`config.mk`:
```
export PLATFORM = asap7
export DESIGN_NAME = mem_access_ctrl
export DESIGN_NICKNAME = d
export VERILOG_FILES = /design/src/rtl/mem_access_ctrl.sv
export SDC_FILE = /design/constraint.sdc
export NUM_CORES = 1
export LEC_CHECK = 0
export BUFFER_PORTS_ARGS = -buffer_cell BUFx2_ASAP7_75t_R
export CORE_ASPECT_RATIO = 1.2
export CORE_MARGIN = 1
export CORE_UTILIZATION = 40
export CORNER = BC
export CTS_CLUSTER_SIZE = 8
export DETAILED_ROUTE_END_ITERATION = 10
export PLACE_DENSITY_LB_ADDON = 0.3
export SLEW_MARGIN = 10
export SYNTH_ARGS = -nofsm -noshare
export SYNTH_HDL_FRONTEND = slang
export SYNTH_SLANG_ARGS = --single-unit
export TNS_END_PERCENT = 100
```
`constraint.sdc`:
```
# times in ps, capacitances in fF
create_clock -name clk -period 270 [get_ports clk]
set_clock_uncertainty 20 [all_clocks]
set_input_delay 27 -clock clk [delete_from_list [all_inputs] [get_ports clk]]
set_output_delay 27 -clock clk [all_outputs]
set_load 5 [all_outputs]
```
`src/rtl/mem_access_ctrl.sv`:
```
`default_nettype none
// ============================================================================
// Module      : mem_access_ctrl
// Description : Load/store controller issuing one data-memory access per
//               request and returning a write-back response.
// Revision    : 1.0 - initial release
// ============================================================================
module mem_access_ctrl #(
  parameter int MEM_WORDS = 64,
  parameter int IDX_W     = 6,
  parameter int CNT_W     = 16
) (
  input  logic             clk,
  input  logic             rst_n,
  input  logic             req_valid,
  output logic             req_ready,
  input  logic             req_we,
  input  logic [31:0]      req_addr,
  input  logic [31:0]      req_wdata,
  input  logic [4:0]       req_rd,
  output logic [31:0]      mem_dataEN,
  output logic [IDX_W-1:0] mem_d,
  output logic             mem_write,
  output logic             mem_read,
  input  logic [31:0]      mem_data,
  output logic             rsp_valid,
  input  logic             rsp_ready,
  output logic [31:0]      rsp_rdata,
  output logic [4:0]       rsp_rd,
  output logic             rsp_wb,
  output logic             rsp_err,
  output logic [CNT_W-1:0] n_loads,
  output logic [CNT_W-1:0] n_stores
);

  localparam logic [1:0]  c_IDLE   = 2'd0;
  localparam logic [1:0]  c_ACCESS = 2'd1;
  localparam logic [1:0]  c_RESP   = 2'd2;
  localparam logic [31:0] c_BYTES  = 32'(4 * MEM_WORDS);

  logic [1:0] r_state;
  logic       w_req_fire;
  logic       w_err;

  // Held low while reset is asserted even though the state register is IDLE.
  assign req_ready  = rst_n && (r_state == c_IDLE);
  assign w_req_fire = req_valid && req_ready;
  assign w_err      = (req_addr[1:0] != 2'b00) || (req_addr >= c_BYTES);

  always_ff @(posedge clk) begin
    if (!rst_n) begin
      r_state    <= c_IDLE;
      mem_dataEN <= '0;
      mem_d      <= '0;
      mem_write  <= 1'b0;
      mem_read   <= 1'b0;
      rsp_valid  <= 1'b0;
      rsp_rdata  <= '0;
      rsp_rd     <= '0;
      rsp_wb     <= 1'b0;
      rsp_err    <= 1'b0;
      n_loads    <= '0;
      n_stores   <= '0;
    end else begin
      case (r_state)
        c_IDLE: begin
          if (w_req_fire) begin
            rsp_rd <= req_rd;
            if (w_err) begin
              r_state   <= c_RESP;
              rsp_valid <= 1'b1;
              rsp_err   <= 1'b1;
              rsp_wb    <= 1'b0;
              rsp_rdata <= '0;
            end else begin
              // Strobes are registered here so they are high for the ACCESS cycle.
              r_state    <= c_ACCESS;
              mem_d      <= req_addr[IDX_W+1:2];
              mem_dataEN <= req_wdata;
              mem_write  <= req_we;
              mem_read   <= !req_we;
            end
          end
        end
        c_ACCESS: begin
          r_state    <= c_RESP;
          mem_d      <= '0;
          mem_dataEN <= '0;
          mem_write  <= 1'b0;
          mem_read   <= 1'b0;
          rsp_valid  <= 1'b1;
          rsp_err    <= 1'b0;
          if (mem_read) begin
            rsp_rdata <= mem_data;
            rsp_wb    <= 1'b1;
            n_loads   <= n_loads + CNT_W'(1);
          end else begin
            rsp_rdata <= '0;
            rsp_wb    <= 1'b0;
            n_stores  <= n_stores + CNT_W'(1);
          end
        end
        c_RESP: begin
          if (rsp_ready) begin
            r_state   <= c_IDLE;
            rsp_valid <= 1'b0;
            rsp_rdata <= '0;
            rsp_rd    <= '0;
            rsp_wb    <= 1'b0;
            rsp_err   <= 1'b0;
          end
        end
        default: r_state <= c_IDLE;
      endcase
    end
  end

endmodule
`default_nettype wire
```
---- Word-level counts from Yosys, hierarchy flattened ----
Cells that the tools add are included.
storage, ports and cells
  output and inout bits ................... 113
  register bits ........................... 114
  word-level logic and storage cells ...... 70
operators by class
  equal/unequal tests ..................... 6
  bitwise logic cells ..................... 1
  multiplexer cells ....................... 33
  add/subtract/negate cells ............... 2
  reductions and logical operators ........ 15
  $lt $le $gt $ge ......................... 1
operator list
  kind                                                                 number
  two-way mux 32 bit                                                   6
  one-hot mux 32 bit (3 select lines)                                  1
  one-hot mux 32 bit (2 select lines)                                  1
  adder 16 x 1 -> 16 bit (second input constant)                       2
  greater-or-equal comparator 32 x 9 -> 1 bit (second input constant)  1
  two-way mux 6 bit                                                    2
  one-hot mux 6 bit (2 select lines)                                   1
  two-way mux 1 bit                                                    10
  two-way mux 5 bit                                                    2
  one-hot mux 5 bit (2 select lines)                                   1
  one-hot mux 1 bit (3 select lines)                                   3
  inequality test 2 bit (second input constant)                        4
  two-way mux 2 bit                                                    3
  one-hot mux 2 bit (3 select lines)                                   1
  AND reduction 2 bit                                                  3
  AND reduction 3 bit                                                  2
  nonzero test 2 bit                                                   3
  one-hot mux 1 bit (2 select lines)                                   2
  AND reduction 4 bit                                                  1
  nonzero test 3 bit                                                   1
  equality test 2 x 1 -> 1 bit (second input constant)                 1
  equality test 2 bit (second input constant)                          1
  logical AND 1 bit                                                    2
  logical NOT 2 bit                                                    1
  other kinds (3)                                                      3

---- Longest topological paths before layout ----
Gate-level depths: netlist of the first run.
  word-level depth ........................ 5
  depth in mapped cells ................... 7
  gate-level depth less buffers ........... 5

---- Worst setup path before layout of the first run ----
Ideal clock, no wire load.
  kind .................................... reg-to-reg
  start ................................... reg n_loads[2]
  end ..................................... reg n_loads[15]
  cell stages (with the launch flop) ...... 7
  period minus slack after synthesis ...... 225.2 ps
  library setup time ...................... 15.2 ps
  required time ........................... 234.8 ps
  slack ................................... 44.8 ps
  buffers on the path ..................... 1
  arrival time ............................ 190.0 ps
  cells stage by stage .................... DFFHQNx1 > OR4x1 > OR4x1 > BUFx6f > OR5x1 > OAI21x1 > AND3x2
on the way
  word-level cells in the longest chain between the ends .. 1
ends and longest elaborated chain
  what                    line  source
  from (decl)             32    output logic [CNT_W-1:0] n_loads,
  from (signal assigned)  96    n_loads <= n_loads + CNT_W'(1);
  adder 16 x 1 -> 16 bit  96
Every way passes these cells.
A chain may end at the register's enable or synchronous reset.

---- Worst setup path after layout of the first run ----
Same ends and word-level chain as after synthesis.

==> results of run 1 <==
-- cell usage after synthesis (2+ instances only) --
master | number | area share, %
DFFHQNx1_ASAP7_75t_R | 114 | 47
INVx1_ASAP7_75t_R | 114 | 7.0
AND2x2_ASAP7_75t_R | 59 | 7.2
NOR2x1_ASAP7_75t_R | 46 | 5.6
OA21x2_ASAP7_75t_R | 45 | 6.4
AO32x1_ASAP7_75t_R | 33 | 5.4
BUFx2_ASAP7_75t_R | 29 | 3.0
AND3x1_ASAP7_75t_R | 22 | 2.7
NAND2x1_ASAP7_75t_R | 20 | 2.5
OR4x1_ASAP7_75t_R | 17 | 2.4
OAI21x1_ASAP7_75t_R | 11 | 1.8
OR2x2_ASAP7_75t_R | 11 | 1.3
OR3x1_ASAP7_75t_R | 10 | 1.2
XNOR2x2_ASAP7_75t_R | 10 | 2.2
AO21x1_ASAP7_75t_R | 6 | 0.74
OR5x1_ASAP7_75t_R | 5 | 0.82
OR4x2_ASAP7_75t_R | 4 | 0.65
INVx2_ASAP7_75t_R | 2 | 0.16
XNOR2x1_ASAP7_75t_R | 2 | 0.49
-- registers in the layout (all words and copies together) (netlist names) --
register / cells
mem_dataEN: 32
rsp_rdata: 32
n_loads: 16
n_stores: 16
mem_d: 6
rsp_rd: 5
r_state: 2
mem_read: 1
mem_write: 1
rsp_err: 1
rsp_valid: 1
rsp_wb: 1
-- report_power, final --
| group | total (uW) | internal, uW | switching (uW) |
|---|---|---|---|
| Combinational | 148 | 90.1 | 58.1 |
| Clock | 819 | 542 | 277 |
| Sequential | 644 | 642 | 1.54 |
-- worst reg2reg max path: cells and delay by family, from the launching register on --
kind / cells / stage delay, ps
compound gates: 1 / 13
simple gates: 4 / 148
flops: 1 / 47
-- placed cells by master, fill, tap and decap left out, types with 4 or more instances in the layout --
cell                    n
AO21x1_ASAP7_75t_R      6
BUFx10_ASAP7_75t_R     16
AO32x1_ASAP7_75t_R     33
NAND2x1_ASAP7_75t_R    20
NOR2x1_ASAP7_75t_R     45
OR4x2_ASAP7_75t_R       4
OA21x2_ASAP7_75t_R     45
OAI21x1_ASAP7_75t_R    11
BUFx3_ASAP7_75t_R       5
OR4x1_ASAP7_75t_R      17
INVx1_ASAP7_75t_R     114
DFFHQNx1_ASAP7_75t_R  114
AND2x2_ASAP7_75t_R     59
AND3x1_ASAP7_75t_R     22
XNOR2x2_ASAP7_75t_R    10
OR3x1_ASAP7_75t_R      10
OR2x2_ASAP7_75t_R      11
OR5x1_ASAP7_75t_R       5
BUFx2_ASAP7_75t_R     494
BUFx12_ASAP7_75t_R      6
-- metrics by stage --
| stage | std cells | setup slack [ps] | power (uW) |
|---|---|---|---|
| 6_report | 1174 | 34.1 | 1610 |
| 5_1_grt | 1174 | 30.8 | 1650 |
| 4_1_cts | 1081 | 37.2 | 1590 |
| 3_5_place_dp | 868 | 32.8 | 742 |
| 3_3_place_gp | 868 | 34.6 | 741 |
| 2_1_floorplan | 569 | 44.8 | 702 |
-- worst min path at each step --
stage	slack [ps]	to	startpoint	depth (start not counted)
final	2	rsp_valid$_SDFFE_PN0P_	req_valid	5
after floorplan	10	rsp_rdata[0]$_SDFFE_PN0P_	mem_data[0]	1
after global placement	21	rsp_rdata[8]$_SDFFE_PN0P_	mem_data[8]	2
after global routing	0.5	rsp_valid$_SDFFE_PN0P_	req_valid	5
after CTS	-27	mem_dataEN[8]$_SDFFE_PN0P_	req_wdata[8]	3
after detailed placement	22	rsp_rdata[17]$_SDFFE_PN0P_	mem_data[17]	2
-- cells by family (layout without fill, tap and decap cells) --
family,after synthesis,in the layout,synth area share (%)
AOI/OAI and AO/OA,97,97,14.7
xor gates and xnor gates,12,12,2.74
buffers and inverters,149,648,10.9
DFF,114,114,46.6
and+or+nand+nor,197,197,25.1
-- what timing repair did --
action,in CTS,in global routing
setup endpoints to repair,0,0
hold endpoints to repair,89,62
hold buffers,181,93
-- metal layers --
metal	GRT usage (%)	vias to the layer above	part of all wire [%]
M5	3.53	0	4.3
M2	17.9	3500	33
M1	-	2794	-
M3	18.9	535	49
M4	6.02	118	14
M6	0	0	0
M7	0	-	0
-- cell type report --
cell class / count / area [sq um] / area share (%)
Clock inverter: 4 / 0.350 / 0.307
Inverter: 116 / 5.10 / 4.47
Multi-Input combinational cell: 306 / 30.4 / 26.6
Sequential cell: 114 / 33.2 / 29.1
Tap cell: 106 / 3.09 / 2.71
Clock buffer: 28 / 5.26 / 4.61
Timing Repair Buffer: 500 / 36.7 / 32.2
==> results, run 1 <==
- The synthesized area is 71.3 sq um.
- Among cell families on the critical path, the largest total delay comes from simple AND/OR/NAND/NOR gates.
- The clock period minus final worst setup slack is 236 ps.
- The actual transition at the worst max-transition pin is 80.5 ps.
- The tightest min-delay check is of the in2reg type.
- The remaining antenna violation count after routing is 0.
- The type of the worst setup path is reg2reg.
- The number of global-route vias before repair is 6474.
- The cell seen most often among critical-path stages is OR4x1_ASAP7_75t_R.
- The total area inside the core boundary comes to 174 sq um.
- The final hold violation count is 0.
- After detailed routing, the number of vias per cell comes to 5.92.
- The number of DRC markers in iteration 0 is 215.
- After synthesis, the netlist uses 28 different library cells.
- The overall die width is 14.2 um.
- The routed length on M4 is 280 um.
- 219 I/O pins were placed.
- The number of gates resized after CTS was 0.
- With fillers left out, the area of the finished cells amounts to 114 sq um.
- For this run, the total global-route usage over all layers was measured as 9.44%.
- The synthesis-to-layout area growth is 60.1%.
- In this run the tightest slew margin relative to its limit is 74.8%.
- The first global-routing pass estimated 2890 um of wire.
- The total number of nets in the final design is 1161.
- Entering global routing, the biggest net connects 41 pins.
- The post-CTS setup repair buffer count is 0.
- The number of antenna diodes in the final layout is 0.
- The floorplan step set the die height to 16.6 um.
- The worst setup path is launched from a flip-flop.
- In this run the critical register-to-register path is launched from n_loads[2]$_SDFFE_PN0P_.
- The die covers 236 sq um.
- The synthesized design contains 114 register bits.
- The longest individual stage delay on the worst path is 50 ps.
- The endpoint arrival time on the critical path is 267 ps.
- The data required time at the worst endpoint is 301 ps.
- Synthesis produced 569 cells.
- The cell with the biggest individual delay on the critical path is OR5x1_ASAP7_75t_R.
- The sequential fraction of the synthesis area is 46.6%.
- The tool flagged a number of max-cap violations equal to 0.
- The clock drives 114 sinks.
- The initial utilization of the core area, before any placement, comes to 41.0%.
- The worst register-to-register path has a depth of 5.
- The most critical setup path has its startpoint at n_loads[2]$_SDFFE_PN0P_.
- The flow ran to the end, and the final reports show no timing, DRC or antenna violations.
- The overflow left after global routing is 0.
- The most critical setup path has its endpoint at n_loads[15]$_SDFFE_PN0P_.
- The post-synthesis average cell area is 0.125 sq um.
- The worst-case IR drop observed on VDD is 5940 uV.
- The end of the worst register-to-register path is n_loads[15]$_SDFFE_PN0P_.
- In this run the worst path has a maximum fanout of 10.
- The total negative slack is 0 ps.
- The final number of max-transition violations came to 0.
- The share of layout cells above drive strength 1 is 62.5%.
- Detailed routing inserted a total of 6947 vias.
- The critical path contains buffers and inverters numbering 0 combined.
- The half-perimeter wire length after detailed placement is 1220 um.
- The per-cell routed wire length is 1.73 um.
- The worst reg-to-reg setup slack is 34 ps.
- Setup repair after global routing left no endpoint under its margin.
- The number of nets in the synthesized netlist is 675.
- The root buffer cell chosen for the clock tree is BUFx4_ASAP7_75t_R.
- For this design the ratio of total power to cell area is 14100 nW/um^2.
- The deepest level of the CTS H-tree is 4.
- The critical path runs through a total of 5 cells.
- The final number of setup-violating endpoints is 0.
- The congestion estimate from routability-driven global placement came to 0.595.
- Row generation in the floorplan step produced 53 rows.
- Walking the worst path, the cells encountered are OR4x1 -> OR4x1 -> OR5x1 -> OAI21x1 -> AND3x2.
- The achievable frequency is 4240 MHz.
- Among all flip-flop cells after synthesis, the most frequent one is DFFHQNx1_ASAP7_75t_R.
- Before antenna repair, the detailed router went through 4 iterations.
- The routed design uses 994 um of M3 wire.
- The clock transition time at the flip-flop clock pins of the worst setup and hold paths is 10 ps.
- The wire length the detailed router placed on M2 is 663 um.
- The post-route DRC violation count is 0.
- The total of fill cells in the finished design is 808.
- No sink is reached through more buffers than the 2 on the longest clock path.
- The Yosys warning count is 1.
- STA classifies the critical path endpoint as a flip-flop.
- After synthesis, the share of flip-flops with an asynchronous set or reset is 0%.
- The count of buffers from port buffering is 218.
- The TritonCTS clock tree is built.
- The tightest hold margin is 1.98 ps.
- The static power due to leakage is 0.0775 uW.
- The final critical path takes up 87.4% of the cycle.
- The total placed instance area is 88.6 sq um.
- The TritonCTS buffer count is 17.
- The final standard cell utilization of the core is 65.7%.
- The worst-skew pair later-pin latency is 60 ps.
- The routed design has 2030 um of wire.
(Power assumes the default switching activity.)
==> run 2: changes to the inputs <==
PLACE_DENSITY_LB_ADDON = 0.25   (was 0.3)
==> run 2 against run 1 <==
Flip-flop and latch count did not move. Critical path type unchanged. Utilization up 0.16 points. Fmax fell by 2.3%. Combinational power is essentially flat. Hold slack better by 0.98 ps. Register-to-register slack lost 6 ps. Final area rose by 0.24%. Total power up 3.1%.
==> results, run 2 (same netlist as run 1, synthesis figures left out) <==
- The flow ran to the end, and the final reports show no timing, DRC or antenna violations.
- The endpoint arrival time on the critical path is 273 ps (+6 ps).
- The largest registers in the layout are mem_dataEN x32, rsp_rdata x32.
- The relative slew slack is 74.3% (-0.59 points).
- The maximum fanout along the worst path was 32 (+22).
- The maximum resistive drop on vdd is 7120 uV (+20%).
- The aggregate global-route resource usage came to 9.45% (about the same).
- The share of layout cells above drive strength 1 is 62.4% (-0.070 points).
- The total negative slack is 0 ps (unchanged).
- The final number of max-transition violations is 0 (unchanged).
- The data required time at the worst endpoint is 301 ps (about the same).
- The overall die width is 14.2 um (unchanged).
- The placeable core region is 174 sq um (unchanged).
- The power density relative to cell area is 14500 nW/um^2 (+2.8%).
- The clock transition time at the flip-flop clock pins of the worst setup and hold paths is 10 ps (about the same).
- The number of ports placed on the die boundary is 219 (unchanged).
- The static power due to leakage is 0.0779 uW (+0.50%).
- The deepest clock path buffer count is 2 (unchanged).
- The final number of setup-violating endpoints is 0 (unchanged).
- The sort of element at the start of the critical path is a flip-flop.
- The worst setup path is captured at a flip-flop.
- The weighted congestion reported at the end of routability-driven placement is 0.562 (-5.6%).
- The global-route wire length before repair is 2870 um (-0.69%).
- Setup repair after global routing left no endpoint under its margin.
- The height of the chip came to 16.6 um (unchanged).
- The deepest level of the CTS H-tree is 4 (unchanged).
- The number of maximum-capacitance violations is 0 (unchanged).
- The cell sitting at the root of the clock tree is a BUFx4_ASAP7_75t_R.
- The wire length reported by the detailed router is 2000 um (-1.5%).
- The post-CTS setup repair buffer count came to 0 (unchanged).
- The maximum number of pins on one net before global-route repair is 73 (+78%).
- The number of detailed-routing iterations run before antenna repair came to 4 (unchanged).
- The TritonCTS clock tree is built.
- The per-cell routed wire length was 1.70 um (-1.3%).
- The achievable frequency is 4140 MHz (-2.3%).
- The starting density of the core was 41.0% (unchanged).
- The total number of nets in the final design is 1159 (-0.17%).
- The portion of the clock cycle consumed by the worst path in the final layout is 89.5% (+2.1 points).
- The half-perimeter wire length after detailed placement is 1210 um (-0.89%).
- The number of DRC markers in iteration 0 is 149 (-31%).
- The longest individual stage delay on the worst path is 41 ps (-9 ps).
- The remaining antenna violation count after routing came to 0 (unchanged).
- The area of the die is 236 sq um (unchanged).
- The worst-skew pair later-pin latency was 61 ps (about the same).
- The number of inserted diodes came to 0 (unchanged).
- The total number of clock tree sinks is 114 (unchanged).
- The top cell types in the final layout, fill and taps aside, are BUFx2_ASAP7_75t_R (492), INVx1_ASAP7_75t_R (114), DFFHQNx1_ASAP7_75t_R (114).
- The post-route DRC violation count is 0 (unchanged).
- The total number of placement rows is 53 (unchanged).
- The overflow left after global routing came to 0 (unchanged).
- The critical path goes through BUFx3 -> NAND3x1 -> OR4x1 -> NOR2x2 -> BUFx6f -> AND2x2 -> BUFx2 -> OA21x2.
- The leading cell type in the layout, fill and taps excluded is BUFx2_ASAP7_75t_R.
- The final hold violation count was 0 (unchanged).
- The actual transition at the worst max-transition pin is 82.4 ps (+1.87 ps).
- The via total after detailed routing was 6895 (-0.75%).
- The clock period minus final worst setup slack was 242 ps (+5.67 ps).
- The class of the tightest hold or removal check is in2reg.
- The slowest stage of the critical path is the DFFHQNx1_ASAP7_75t_R cell.
- The count of buffers from port buffering is 218 (unchanged).
- The number of placed instances with taps included is 867 (-0.12%).
- The per-cell via count in the routed design is 5.88 (-0.58%).
- The post-route non-filler standard cell count is 1172 (-0.17%).
- The TritonCTS buffer count is 17 (unchanged).
- The type of the worst setup path is reg2reg.
- The synthesis-to-layout area growth is 60.5%.
- The number of global-route vias before repair came to 6318 (-2.4%).
## run 2: cell types whose count changed in the layout (fill, tap and decap cells not counted)
| cell | before | now |
|---|---|---|
| BUFx2_ASAP7_75t_R | 494 | 492 |
| BUFx24_ASAP7_75t_R | 0 | 1 |
| BUFx3_ASAP7_75t_R | 5 | 3 |
| BUFx4f_ASAP7_75t_R | 3 | 4 |
| BUFx6f_ASAP7_75t_R | 3 | 4 |
| INVx5_ASAP7_75t_R | 2 | 1 |
## run 2: through the flow
| step | util [%] | instance area [sq um] | hold WS, ps | power (uW) | setup WS (ps) |
|---|---|---|---|---|---|
| after floorplan | - | 71.3 | 9.62 | 702 | 44.8 |
| after global placement | 50.9 | 88.5 | 21.5 | 742 | 35.4 |
| after detailed placement | 50.9 | 88.5 | 21.6 | 742 | 30.7 |
| after CTS | 62.0 | 108 | -27.0 | 1640 | 33.6 |
| after global routing | 65.8 | 114 | 0.544 | 1700 | 23.4 |
| final | 65.8 | 114 | 2.96 | 1660 | 28.4 |
## run 2: worst max-delay path, delay by kind of cell (launching register included)
kind | cells | cell delay, ps
AO/OA/AOI/OAI | 1 | 14
buffers and inverters | 3 | 61
flip-flops | 1 | 41
AND/OR/NAND/NOR | 4 | 85
## run 2: area by class of cell
cell class,instances,area [sq um]
repair buffers,498,36.6
clock buffers,29,5.74
inverters,116,5.10
well taps,106,3.09
fillers,783,59.4
clock inverters,3,0.248
flip-flops and latches,114,33.2
multi-input cells,306,30.4
## run 2: final timing paths
path | start | to | slack [ps] | cells past startpoint
min | req_valid | r_state[0]$_SDFFE_PN0P_ | 3 | 4
min reg2reg | n_stores[15]$_SDFFE_PN0P_ | n_stores[15]$_SDFFE_PN0P_ | 26 | 2
max | r_state[1]$_SDFFE_PN0P_ | mem_dataEN[12]$_SDFFE_PN0P_ | 28 | 8
max reg2reg | r_state[1]$_SDFFE_PN0P_ | mem_dataEN[12]$_SDFFE_PN0P_ | 28 | 8
## run 2: report_power, final
part	total, uW	internal, uW	switching, uW
registers	644	642	1.61
logic	147	89.9	57.1
clock network	870	592	278
## run 2: repair_timing
action                    4_1_cts  5_1_grt
hold endpoints to repair       99       54
hold buffers                  183       90
resized for setup               0        0
## run 2: metal layers
metal  vias up  track usage, %  routed length [um]
M6           0               0                   0
M3         521            18.9                 964
M2        3482            18.2                 649
M5           0            3.57                  98
M7           -               0                   0
M1        2789               -                   -
M4         103            5.71                 285
==> run 3: changes to the inputs <==
BUFFER_PORTS_ARGS = default   (was -buffer_cell BUFx2_ASAP7_75t_R)
DONT_BUFFER_PORTS = 1   (was default)
==> run 3 against run 2 <==
The run now ends with hold timing unresolved. Register-to-register slack got worse by 21 ps. Sequential power about the same. Via count fell by 12%. Final area down 11%. Wire length fell by 7.0%. Hold slack lost 31 ps. Highest routed layer unchanged. Sequential share of layout area up 3.7 points. Fmax fell by 8.1%. Utilization is 7.5 points lower. Largest cell class is now flip-flops and latches.
==> results, run 3 (same netlist as run 1, synthesis figures left out) <==
- The height of the chip was 16.6 um (unchanged).
- The final reports fail on hold timing.
- The total placed instance area came to 72.6 sq um (-18%).
- The post-route non-filler standard cell count was 983 (-16%).
- The half-perimeter wire length after detailed placement is 1100 um (-9.1%).
- The overall die width is 14.2 um (unchanged).
- The data required time at the worst endpoint is 302 ps (about the same).
- In the layout the commonest cells are BUFx2_ASAP7_75t_R (303), INVx1_ASAP7_75t_R (114), DFFHQNx1_ASAP7_75t_R (113).
- The final worst slack came to 7.24 ps (-21.2 ps).
- The routed length on M4 is 271 um (-4.9%).
- The critical path is of the reg2reg type.
- The global-route wire length before repair was 2450 um (-15%).
- The library cell used most frequently in the layout, excluding fill and tap cells, is BUFx2_ASAP7_75t_R.
- The total number of clock tree sinks was 114 (unchanged).
- The final instance area came to 101 sq um (-11%).
- The actual transition at the worst max-transition pin is 188 ps (+106 ps).
- The count of buffers from port buffering came to 0 (-100%).
- The power density relative to cell area was 16900 nW/um^2 (+16%).
- The sequential cell area in the final layout is 33.3 sq um (about the same).
- The post-CTS setup repair buffer count is 0 (unchanged).
- In this run the worst hold path is classified as in2reg.
- The final hold violation count is 38 (+38).
- The number of placed instances with taps included came to 648 (-25%).
- The number of DRC markers in iteration 0 is 132 (-11%).
- The share of layout cells above drive strength 1 is 54.4% (-8.0 points).
- The portion of the clock cycle consumed by the worst path in the final layout is 97.3% (+7.9 points).
- The tightest hold margin came to -28.1 ps (-31.0 ps).
- The placeable core region came to 174 sq um (unchanged).
- The starting density of the core is 41.0% (unchanged).
- The wire length the detailed router placed on M2 is 626 um (-3.5%).
- The total number of placement rows is 53 (unchanged).
- The cell-internal power is 1370 uW (+3.4%).
- Setup repair after global routing left no endpoint under its margin.
- The total number of nets in the final design is 970 (-16%).
- The number of ports placed on the die boundary is 219 (unchanged).
- The pre-CTS setup slack came to 31.5 ps (+0.725 ps).
- The post-route DRC violation count is 0 (unchanged).
- The deepest clock path buffer count is 2 (unchanged).
- The static power due to leakage is 0.0697 uW (-11%).
- The number of inserted diodes came to 0 (unchanged).
- The CTS root buffer is BUFx4_ASAP7_75t_R.
- The weighted congestion reported at the end of routability-driven placement is 0.573 (+1.9%).
- The overflow left after global routing is 0 (unchanged).
- The maximum resistive drop on vdd is 5520 uV (-22%).
- The final number of max-transition violations came to 0 (unchanged).
- The TritonCTS buffer count came to 17 (unchanged).
- The area of combinational cells with multiple inputs was 30.4 sq um (unchanged).
- The relative slew slack is 41.1% (-33 points).
- The remaining antenna violation count after routing is 0 (unchanged).
- The per-cell via count in the routed design is 6.17 (+4.8%).
- The combinational fraction of design power is 5.6% (-3.3 points).
- The largest registers in the layout are mem_dataEN x32, rsp_rdata x32.
- The endpoint arrival time on the critical path is 295 ps (+22 ps).
- The sequential fraction of design power is 37.7% (-1.1 points).
- The worst reg-to-reg setup slack came to 7 ps (-21 ps).
- The deepest level of the CTS H-tree came to 4 (unchanged).
- The total negative slack is 0 ps (unchanged).
- The maximum number of pins on one net before global-route repair is 74 (+1.4%).
- The routed wire length on M3 came to 853 um (-12%).
- The area of the die is 236 sq um (unchanged).
- The sort of element at the start of the critical path is a flip-flop.
- The clock period minus final worst setup slack was 263 ps (+21.2 ps).
- The share of power burned in the clock network was 56.7% (+4.3 points).
- The maximum fanout along the worst path came to 33 (+3.1%).
- The worst-skew pair later-pin latency is 61 ps (about the same).
- The number of maximum-capacitance violations is 0 (unchanged).
- The run finished, with violations left.
- The element type at the critical path end is a flip-flop.
- The wire length reported by the detailed router came to 1860 um (-7.0%).
- The achievable frequency is 3810 MHz (-8.1%).
- The switching component of the power was 341 uW (+1.3%).
- The clock transition time at the flip-flop clock pins of the worst setup and hold paths is 11 ps (about the same).
- The per-cell routed wire length was 1.89 um (+11%).
- The total of fill cells in the finished design is 821 (+4.9%).
- The number of detailed-routing iterations run before antenna repair is 4 (unchanged).
- The switching share of total power is 19.9% (-0.32 points).
- The final number of setup-violating endpoints is 0 (unchanged).
- The number of global-route vias before repair was 5191 (-18%).
- The TritonCTS clock tree is built.
- The via total after detailed routing was 6063 (-12%).
- The aggregate global-route resource usage is 8.12% (-1.3 points).
- Compared with the post-synthesis result, the final layout area differs by 42.2%.
run 3: changes by cell type in the layout (fill, tap and decap cells not counted), sizes merged:
cell / change
BUF: -191
INV: +2
run 3: critical path, cell delays in order (launching register included):
cell	delay [ps]
DFFHQNx2_ASAP7_75t_R	51
BUFx3_ASAP7_75t_R	19
NAND3x1_ASAP7_75t_R	7
OR4x1_ASAP7_75t_R	34
NOR2x2_ASAP7_75t_R	16
BUFx6f_ASAP7_75t_R	23
AND2x2_ASAP7_75t_R	24
BUFx2_ASAP7_75t_R	13
OA21x2_ASAP7_75t_R	15
BUFx2_ASAP7_75t_R	13
run 3: layout make-up:
type / instances / share of cell area [%]
Tap cell: 106 / 3.05
Sequential cell: 114 / 32.8
Multi-Input combinational cell: 306 / 29.9
Clock buffer: 27 / 6.20
Inverter: 116 / 5.03
Clock inverter: 5 / 0.446
Timing Repair Buffer: 309 / 22.5
run 3: timing repair:
action	CTS	global route
endpoints found under the setup margin	0	1
hold buffers	138	165
gates resized for setup	0	1
hold endpoints to repair	114	73
run 3: worst paths after layout:
path / to / start / depth (start not counted)
min: rsp_rdata[28]$_SDFFE_PN0P_ / mem_data[28] / 3
max: mem_dataEN[13]$_SDFFE_PN0P_ / r_state[1]$_SDFFE_PN0P_ / 9
max reg2reg: mem_dataEN[13]$_SDFFE_PN0P_ / r_state[1]$_SDFFE_PN0P_ / 9
min reg2reg: n_stores[15]$_SDFFE_PN0P_ / n_stores[15]$_SDFFE_PN0P_ / 2
run 3: routing by layer:
| layer | global-route usage, % | part of all wire, % |
|---|---|---|
| M2 | 15.9 | 34 |
| M3 | 14.8 | 46 |
| M4 | 6.14 | 15 |
| M5 | 3.55 | 5.7 |
| M6 | 0 | 0 |
| M7 | 0 | 0 |
run 3: per-stage QoR:
stage | hold slack [ps] | util (%) | power (uW)
6_report | -28.1 | 58.3 | 1710
5_1_grt | -31.2 | 58.3 | 1750
4_1_cts | -39.9 | 51.4 | 1690
3_5_place_dp | 9.90 | 41.7 | 699
3_3_place_gp | 9.82 | 41.7 | 699
2_1_floorplan | 9.62 | - | 702
run 3: power groups by stage:
stage	registers [uW]	logic, uW	clock network, uW
floorplan	662	40.0	0
global placement	663	35.5	0
detailed placement	663	35.6	0
CTS	644	67.0	981
global route	644	100	1000
finish	644	96.4	969
